[config.mk]
export PLATFORM = asap7
export DESIGN_NAME = hack_mem_arbiter_flat
export DESIGN_NICKNAME = d
export VERILOG_FILES = /design/src/rtl/hack_mem_arbiter_if.sv /design/src/rtl/hack_mem_arbiter.sv /design/src/flat_wrapper.sv
export SDC_FILE = /design/constraint.sdc
export NUM_CORES = 1
export LEC_CHECK = 0
export BUFFER_PORTS_ARGS = -buffer_cell BUFx2_ASAP7_75t_R
export CORE_ASPECT_RATIO = 0.6
export CORE_MARGIN = 1.5
export CORE_UTILIZATION = 41
export CORNER = BC
export CTS_CLUSTER_SIZE = 40
export DETAILED_ROUTE_END_ITERATION = 8
export PLACE_DENSITY = 0.78
export SKIP_CTS_REPAIR_TIMING = 1
export SLEW_MARGIN = 10
export SYNTH_ARGS = -nofsm -noshare
export SYNTH_HDL_FRONTEND = slang
export SYNTH_SLANG_ARGS = --single-unit
[constraint.sdc]
# times in ps, capacitances in fF
create_clock -name CLK -period 181 [get_ports CLK]
set_input_delay 36.2 -clock CLK [delete_from_list [all_inputs] [get_ports CLK]]
set_output_delay 36.2 -clock CLK [all_outputs]
set_load 1 [all_outputs]
[src/rtl/hack_mem_arbiter_if.sv]
// Bus bundle between the Hack CPU data port, a DMA requester and a single-port data RAM.
interface hack_mem_arbiter_if #(
  parameter int unsigned ADDR_W = 15,
  parameter int unsigned DATA_W = 16
);
  logic [ADDR_W-1:0] cpu_addr;
  logic [DATA_W-1:0] cpu_wdata;
  logic              cpu_we;
  logic              cpu_re;
  logic [DATA_W-1:0] cpu_rdata;
  logic              cpu_ce;

  logic              dma_req;
  logic              dma_we;
  logic [ADDR_W-1:0] dma_addr;
  logic [DATA_W-1:0] dma_wdata;
  logic              dma_ack;
  logic [DATA_W-1:0] dma_rdata;

  logic [ADDR_W-1:0] mem_addr;
  logic [DATA_W-1:0] mem_wdata;
  logic              mem_we;
  logic [DATA_W-1:0] mem_rdata;

  // Arbiter side
  modport slave (
    input  cpu_addr, cpu_wdata, cpu_we, cpu_re,
    input  dma_req, dma_we, dma_addr, dma_wdata,
    input  mem_rdata,
    output cpu_rdata, cpu_ce, dma_ack, dma_rdata,
    output mem_addr, mem_wdata, mem_we
  );

  // Requester / RAM side
  modport master (
    output cpu_addr, cpu_wdata, cpu_we, cpu_re,
    output dma_req, dma_we, dma_addr, dma_wdata,
    output mem_rdata,
    input  cpu_rdata, cpu_ce, dma_ack, dma_rdata,
    input  mem_addr, mem_wdata, mem_we
  );
endinterface

[src/rtl/hack_mem_arbiter.sv]
// Shares one single-port synchronous RAM between the Hack CPU data port and a DMA port.
// CPU has priority; a starvation counter guarantees the DMA a slot; cpu_ce stalls the CPU.
module hack_mem_arbiter #(
  parameter int unsigned ADDR_W       = 15,
  parameter int unsigned DATA_W       = 16,
  parameter int unsigned STARVE_LIMIT = 4
) (
  input  logic              CLK,
  input  logic              RST,
  hack_mem_arbiter_if.slave bus
);

  localparam int unsigned CNT_W = 4;
  localparam logic [CNT_W-1:0] LIMIT = CNT_W'(STARVE_LIMIT);

  typedef enum logic [1:0] {
    IDLE        = 2'd0,
    CPU_RD_WAIT = 2'd1,
    DMA_RD_WAIT = 2'd2,
    DMA_DONE    = 2'd3
  } state_t;

  state_t            state, state_nxt;
  logic [CNT_W-1:0]  starve_cnt, starve_nxt;
  logic [DATA_W-1:0] cpu_rdata_q, dma_rdata_q;
  logic              cpu_lat, dma_lat;
  logic              cpu_acc, dma_eff, cpu_win;

  logic [ADDR_W-1:0] mem_addr_c;
  logic [DATA_W-1:0] mem_wdata_c;
  logic [DATA_W-1:0] cpu_rdata_c;
  logic              mem_we_c, cpu_ce_c, dma_ack_c;

  // Arbitration, RAM steering and CPU stall generation
  always_comb begin
    state_nxt   = state;
    starve_nxt  = starve_cnt;
    mem_addr_c  = bus.cpu_addr;
    mem_wdata_c = bus.cpu_wdata;
    mem_we_c    = 1'b0;
    cpu_ce_c    = 1'b1;
    dma_ack_c   = 1'b0;
    cpu_rdata_c = cpu_rdata_q;
    cpu_lat     = 1'b0;
    dma_lat     = 1'b0;
    cpu_acc     = bus.cpu_re | bus.cpu_we;
    // DMA_DONE arbitrates with the DMA request masked off
    dma_eff     = (state == IDLE) && bus.dma_req;
    cpu_win     = cpu_acc && (!dma_eff || (starve_cnt < LIMIT));

    case (state)
      IDLE, DMA_DONE: begin
        dma_ack_c = (state == DMA_DONE);
        if ((state == IDLE) && !bus.dma_req) starve_nxt = '0;
        if (cpu_win) begin
          if (dma_eff && (starve_cnt < LIMIT)) starve_nxt = starve_cnt + CNT_W'(1);
          if (bus.cpu_re) begin
            cpu_ce_c  = 1'b0;
            state_nxt = CPU_RD_WAIT;
          end else begin
            mem_we_c  = 1'b1;
            state_nxt = IDLE;
          end
        end else if (dma_eff) begin
          starve_nxt  = '0;
          mem_addr_c  = bus.dma_addr;
          mem_wdata_c = bus.dma_wdata;
          mem_we_c    = bus.dma_we;
          cpu_ce_c    = !cpu_acc;
          state_nxt   = bus.dma_we ? DMA_DONE : DMA_RD_WAIT;
        end else begin
          state_nxt = IDLE;
        end
      end
      CPU_RD_WAIT: begin
        // Read data flows through now; a read-modify-write commits its write here
        cpu_rdata_c = bus.mem_rdata;
        cpu_lat     = 1'b1;
        mem_we_c    = bus.cpu_we;
        state_nxt   = IDLE;
      end
      DMA_RD_WAIT: begin
        mem_addr_c = bus.dma_addr;
        dma_lat    = 1'b1;
        cpu_ce_c   = !cpu_acc;
        state_nxt  = DMA_DONE;
      end
      default: state_nxt = IDLE;
    endcase

    if (!RST) begin
      cpu_ce_c  = 1'b0;
      mem_we_c  = 1'b0;
      dma_ack_c = 1'b0;
    end
  end

  // State, starvation counter and read-data holding registers
  always_ff @(posedge CLK or negedge RST) begin
    if (!RST) begin
      state       <= IDLE;
      starve_cnt  <= '0;
      cpu_rdata_q <= '0;
      dma_rdata_q <= '0;
    end else begin
      state      <= state_nxt;
      starve_cnt <= starve_nxt;
      if (cpu_lat) cpu_rdata_q <= bus.mem_rdata;
      if (dma_lat) dma_rdata_q <= bus.mem_rdata;
    end
  end

  assign bus.mem_addr  = mem_addr_c;
  assign bus.mem_wdata = mem_wdata_c;
  assign bus.mem_we    = mem_we_c;
  assign bus.cpu_ce    = cpu_ce_c;
  assign bus.cpu_rdata = cpu_rdata_c;
  assign bus.dma_ack   = dma_ack_c;
  assign bus.dma_rdata = dma_rdata_q;

endmodule

[src/flat_wrapper.sv]
// flat-port wrapper written by rule: the top's interface ports become plain ports
module hack_mem_arbiter_flat 
#(
  parameter int unsigned ADDR_W       = 15,
  parameter int unsigned DATA_W       = 16,
  parameter int unsigned STARVE_LIMIT = 4
)
  (CLK, RST, bus_cpu_addr, bus_cpu_wdata, bus_cpu_we, bus_cpu_re, bus_dma_req, bus_dma_we, bus_dma_addr, bus_dma_wdata, bus_mem_rdata, bus_cpu_rdata, bus_cpu_ce, bus_dma_ack, bus_dma_rdata, bus_mem_addr, bus_mem_wdata, bus_mem_we);
  hack_mem_arbiter_if #(.ADDR_W(ADDR_W), .DATA_W(DATA_W)) bus_i ();
  input  logic CLK;
  input  logic RST;
  input wire logic [$bits(bus_i.cpu_addr)-1:0] bus_cpu_addr;
  input wire logic [$bits(bus_i.cpu_wdata)-1:0] bus_cpu_wdata;
  input wire logic [$bits(bus_i.cpu_we)-1:0] bus_cpu_we;
  input wire logic [$bits(bus_i.cpu_re)-1:0] bus_cpu_re;
  input wire logic [$bits(bus_i.dma_req)-1:0] bus_dma_req;
  input wire logic [$bits(bus_i.dma_we)-1:0] bus_dma_we;
  input wire logic [$bits(bus_i.dma_addr)-1:0] bus_dma_addr;
  input wire logic [$bits(bus_i.dma_wdata)-1:0] bus_dma_wdata;
  input wire logic [$bits(bus_i.mem_rdata)-1:0] bus_mem_rdata;
  output wire logic [$bits(bus_i.cpu_rdata)-1:0] bus_cpu_rdata;
  output wire logic [$bits(bus_i.cpu_ce)-1:0] bus_cpu_ce;
  output wire logic [$bits(bus_i.dma_ack)-1:0] bus_dma_ack;
  output wire logic [$bits(bus_i.dma_rdata)-1:0] bus_dma_rdata;
  output wire logic [$bits(bus_i.mem_addr)-1:0] bus_mem_addr;
  output wire logic [$bits(bus_i.mem_wdata)-1:0] bus_mem_wdata;
  output wire logic [$bits(bus_i.mem_we)-1:0] bus_mem_we;
  assign bus_i.cpu_addr = bus_cpu_addr;
  assign bus_i.cpu_wdata = bus_cpu_wdata;
  assign bus_i.cpu_we = bus_cpu_we;
  assign bus_i.cpu_re = bus_cpu_re;
  assign bus_i.dma_req = bus_dma_req;
  assign bus_i.dma_we = bus_dma_we;
  assign bus_i.dma_addr = bus_dma_addr;
  assign bus_i.dma_wdata = bus_dma_wdata;
  assign bus_i.mem_rdata = bus_mem_rdata;
  assign bus_cpu_rdata = bus_i.cpu_rdata;
  assign bus_cpu_ce = bus_i.cpu_ce;
  assign bus_dma_ack = bus_i.dma_ack;
  assign bus_dma_rdata = bus_i.dma_rdata;
  assign bus_mem_addr = bus_i.mem_addr;
  assign bus_mem_wdata = bus_i.mem_wdata;
  assign bus_mem_we = bus_i.mem_we;
  hack_mem_arbiter #(.ADDR_W(ADDR_W), .DATA_W(DATA_W), .STARVE_LIMIT(STARVE_LIMIT)) u_core (.CLK(CLK), .RST(RST), .bus(bus_i));
endmodule
### Word level (Yosys, flattened, before mapping)

Cells that the tools add are included.

* bits in registers: 38
* input bits: 84
* output and inout bits: 66
* word-level logic and storage cells: 49

* add/subtract/negate cells: 1
* magnitude comparators: 1
* equality and inequality tests: 3
* muxes and demuxes: 29
* bitwise logic cells: 1
* reductions and logical operators: 10

Operators by type and width (number)
* 16-bit two-way mux: 4
* 15-bit two-way mux: 2
* 15-bit case mux with 2 select lines: 1
* 4-bit two-way mux: 4
* 1-bit two-way mux: 13
* 2-bit case mux with 3 select lines: 1
* 4-bit by 1-bit adder with 4-bit output, second input constant: 1
* 2-bit equality test, second input constant: 2
* 1-bit logical AND: 4
* 4-bit by 3-bit less-than comparator with 1-bit output, second input constant: 1
* 2-bit two-way mux: 2
* 1-bit case mux with 2 select lines: 2
* 1-bit zero test: 3
* 2-bit by 1-bit equality test with 1-bit output, second input constant: 1
* 2-bit zero test: 1
* 2-bit OR reduction: 1
* 1-bit logical OR: 1
* 1-bit OR: 1

### Logic depth before layout (Yosys ltp)

* word-level depth: 8
* depth in mapped cells: 6
* depth with buffers taken out: 4

### Least setup slack after synthesis

No wires, ideal clock.

* path type: reg-to-output
* start: register u_core.starve_cnt[2]
* end: output port bus_mem_addr[10]
* arrival time: 155.8 ps
* data required time: 144.8 ps
* slack: -11.0 ps
* cell stages (with the launch flop): 6
* path buffers: 1
* path through: DFFASRHQNx1 -> OA211x2 -> OR2x6 -> BUFx3 -> AND3x1 -> AO21x2

* word-level cells in the longest chain between the ends: 5

RTL lines
* from (decl): RTL line hack_mem_arbiter.sv:24 `logic [CNT_W-1:0] starve_cnt, starve_nxt;`
* from (signal assigned): RTL line hack_mem_arbiter.sv:107 `starve_cnt <= starve_nxt;`
* 4-bit by 3-bit less-than comparator with 1-bit output: RTL line hack_mem_arbiter.sv:49 `cpu_win = cpu_acc && (!dma_eff || (starve_cnt < LIMIT));`
* 1-bit logical OR: RTL line hack_mem_arbiter.sv:49
* 1-bit logical AND: RTL line hack_mem_arbiter.sv:49
* 15-bit two-way mux: RTL line hack_mem_arbiter.sv:55 `if (cpu_win) begin`
* 15-bit case mux with 2 select lines: RTL line hack_mem_arbiter.sv:51 `case (state)`
* to (decl): RTL line flat_wrapper.sv:25 `output wire logic [$bits(bus_i.mem_addr)-1:0] bus_mem_addr;`

Every way passes these cells.

### Worst setup path after layout

* start: register u_core.starve_cnt[3]
* end: output port bus_mem_wdata[10]

* word-level cells in the longest chain between the ends: 5

RTL lines
* 4-bit by 3-bit less-than comparator with 1-bit output: RTL line hack_mem_arbiter.sv:49
* 1-bit logical OR: RTL line hack_mem_arbiter.sv:49
* 1-bit logical AND: RTL line hack_mem_arbiter.sv:49
* 16-bit two-way mux: RTL line hack_mem_arbiter.sv:55
* 16-bit two-way mux: RTL line hack_mem_arbiter.sv:51
* to (decl): RTL line flat_wrapper.sv:26 `output wire logic [$bits(bus_i.mem_wdata)-1:0] bus_mem_wdata;`

Every way passes these cells.

==> metrics.log <==
[metrics] final net count: 545
[metrics] share of cells above drive strength 1: 0.5510
[metrics] highest attainable clock frequency: 4.120 GHz
[metrics] setup clock skew after layout: 1.260 ps
[metrics] number of CTS-inserted buffers: 5
[metrics] maximum number of pins on one net before global-route repair: 29
[metrics] number of register bits inferred by synthesis: 38
[metrics] Synth warnings: 1
[metrics] result of the run: finished with violations
[metrics] crit share post-route: 1.341
[metrics] number of nets with antenna violations after detailed routing: 0
[metrics] worst ir drop on vdd: 21.87 mV
[metrics] max_cap viols: 0
[metrics] power density relative to cell area: 45060 mW/mm2
[metrics] crit path kind: reg2out
[metrics] starting utilization of the core area: 0.4310
[metrics] Clock H-tree levels: 2
[metrics] total setup violations reported at the end of the flow: 51
[metrics] critical path launch point type: flip-flop
[metrics] 1st-iter DRT viols: 71
[metrics] post-route minimum period: 242.7 ps
[metrics] fin. max-slew vios: 0
[metrics] routed wire length per instance: 2.057 um
[metrics] number of global-route vias before repair: 2924
[metrics] peak fanout along the critical path: 7
[metrics] clock transition time at the flip-flop clock pins of the worst setup and hold paths: 17 ps
[metrics] synth-to-layout area growth: 63.27%
[metrics] global router's overall resource usage: 0.08237
[metrics] placement row count: 24
[metrics] leak pwr: 29.20 nW
[metrics] data required time of the critical path: 145 ps
[metrics] height of the die: 9.791 um
[metrics] number of placed cells counting well taps: 481
[metrics] gpl congestion: 0.5295
[metrics] final antenna diode count: 0
[metrics] library cells used by synthesis: 28
[metrics] filler instances: 396
[metrics] min setup slack post-route: -61.74 ps
[metrics] worst-case clock buffer depth: 2
[metrics] Clk Latency, worst-skew pair: 40 ps
[metrics] failing checks: negative setup slack
[metrics] Netlist Area Pre-Place: 31.52 um2
[metrics] number of cells on the worst reg-to-reg path: 7
[metrics] total M3 wirelength after detailed routing: 476 um
[metrics] Slew HR: 0.7885
[metrics] worst-path cell chain: OA211x2, BUFx3, NOR2x2, BUFx6f, AND2x2, AO21x1, BUFx2
[metrics] Num Clock Sinks: 38
[metrics] via density per instance: 6.428
[metrics] DRT Pass-1 Iters: 3
[metrics] aggregate global routing overflow: 0
[metrics] final instance count without filler cells: 509
[metrics] CP endpoint kind: output pin
[metrics] M4 wirelength from detailed routing: 121 um
[metrics] Post-Synthesis Cells: 232
[metrics] core area: 73.13 um2
[metrics] overall via count from detail_route: 3272
[metrics] total routed wirelength: 1047 um
[metrics] Slowest-stage cell, CP: DFFASRHQNx1
[metrics] Avg Inst Size Synth: 0.1359 um2
[metrics] worst slew pin tran: 67.69 ps
[metrics] wire length on M2: 356 um
[metrics] type of the tightest min-delay check: in2async
[metrics] IO Count: 150
[metrics] Detailed Place HPWL: 840.2 um
[metrics] clock root buffer: BUFx4
[metrics] worst setup timing slack at the placement stage: -26.03 ps
[metrics] delay of the slowest cell on the worst path: 43 ps
[metrics] TritonCTS clock tree: built
[metrics] final hold violation count: 0
[metrics] overall die width: 14.32 um
[metrics] first-pass GRT wire length: 1500 um
[metrics] Residual DRC: 0
[metrics] arrival time at the worst endpoint: 207 ps
[metrics] number of buffers inserted by port buffering: 149
[metrics] Total Neg Setup Slack: -2748 ps
[metrics] sequential-to-total area share from yosys stat: 0.4570
[metrics] setup repair after global routing missed its margin: yes
[metrics] area of the die: 140.2 um2
flip-flops by register name, indices dropped and copies added, names as in the netlist:
register	cells
u_core.cpu_rdata_q	16
u_core.starve_cnt	4
u_core.state	2
u_core.bus.dma_rdata	16
cell type report:
class,instances,area (um2),area share
timing repair buffer,198,16.52,0.3210
multi-input combinational,158,15.50,0.3011
sequential,38,14.41,0.2799
tie,38,1.662,0.03229
tap,48,1.400,0.02720
inverter,22,1.006,0.01955
clock buffer,7,0.9769,0.01898
cell families (layout without fill, tap and decap cells):
group	count (synthesis)	after routing	synth area share
AOI/OAI and AO/OA	75	75	0.2206
xor gates and xnor gates	1	1	0.005088
buffers and inverters	37	227	0.07586
DFF	38	38	0.4570
other	1	38	0.001388
and+or+nand+nor	80	82	0.2401
critical path: cells and delay by family (launching register included):
kind                   cells  cell delay (ps)
AOI/OAI and AO/OA          2               47
buffers and inverters      3               48
DFF                        1               43
and+or+nand+nor            2               26
routing by layer:
layer / global-route usage / part of all wire / vias up
M1: - / - / 1201
M2: 0.1740 / 0.34 / 1652
M3: 0.1512 / 0.45 / 304
M4: 0.03467 / 0.12 / 115
M5: 0.04586 / 0.088 / 0
M6: 0 / 0 / 0
M7: 0 / 0 / -
metrics by stage:
stage | total power, mW | util | hold WS, ps | cell area (um2)
2_1_floorplan | 1.376 | - | 19.30 | 33.45
3_3_place_gp | 1.816 | 0.6441 | 45.32 | 47.11
3_5_place_dp | 1.831 | 0.6441 | 45.51 | 47.11
4_1_cts | 2.070 | 0.6575 | 8.375 | 48.08
5_1_grt | 2.396 | 0.7037 | 8.950 | 51.47
6_report | 2.319 | 0.7037 | 8.613 | 51.47
cell usage in the layout, fill, tap and decap left out, types with 2 or more instances in the layout:
cell	Yosys	final
AND2x2	21	13
AND2x4	0	8
AND3x1	30	30
AND5x1	3	3
AO21x1	55	55
AO21x2	9	9
BUFx12	0	2
BUFx2	6	108
BUFx3	5	77
BUFx4	0	6
BUFx4f	2	2
BUFx6f	2	9
DFFASRHQNx1	38	38
INVx1	20	20
NAND2x1	3	2
NAND2x2	2	4
NOR2x1	15	14
NOR2x2	1	2
OA211x2	2	2
OA21x2	5	5
OR3x1	2	2
TIEHIx1	1	38
report_power, final:
part / internal, mW / total [mW] / switching, mW
clock: 0.140 / 0.242 / 0.101
sequential: 0.522 / 0.584 / 0.0618
combinational: 0.856 / 1.49 / 0.637
final timing paths:
path                                        start                     end  slack [ps]
max in group asynchronous                     RST    u_core.starve_cnt[0]         117
min in group CLK                bus_mem_rdata[11]  u_core.cpu_rdata_q[11]           9
min                                           RST   u_core.cpu_rdata_q[4]           9
max                          u_core.starve_cnt[3]       bus_mem_wdata[10]         -62
min reg2reg                u_core.cpu_rdata_q[10]  u_core.cpu_rdata_q[10]          45
max reg2reg                       u_core.state[0]    u_core.starve_cnt[1]          -9
cell usage after synthesis (all sizes together):
master / count / share of area
OA211: 2 / 0.0074
INV: 22 / 0.031
AO21: 64 / 0.18
TIEHI: 1 / 0.0014
XNOR2: 1 / 0.0051
OR2: 1 / 0.0056
DFFASRHQN: 38 / 0.46
OR3: 2 / 0.0056
OAI21: 1 / 0.0037
AOI21: 1 / 0.0037
NOR2: 16 / 0.046
NAND3: 1 / 0.0093
AND5: 3 / 0.011
AND2: 21 / 0.058
AO22: 1 / 0.0042
OA21: 5 / 0.016
NAND2: 5 / 0.018
OR4: 1 / 0.0032
AND3: 30 / 0.083
BUF: 15 / 0.044
AO32: 1 / 0.0037
Power figures use the tool's default switching activity.
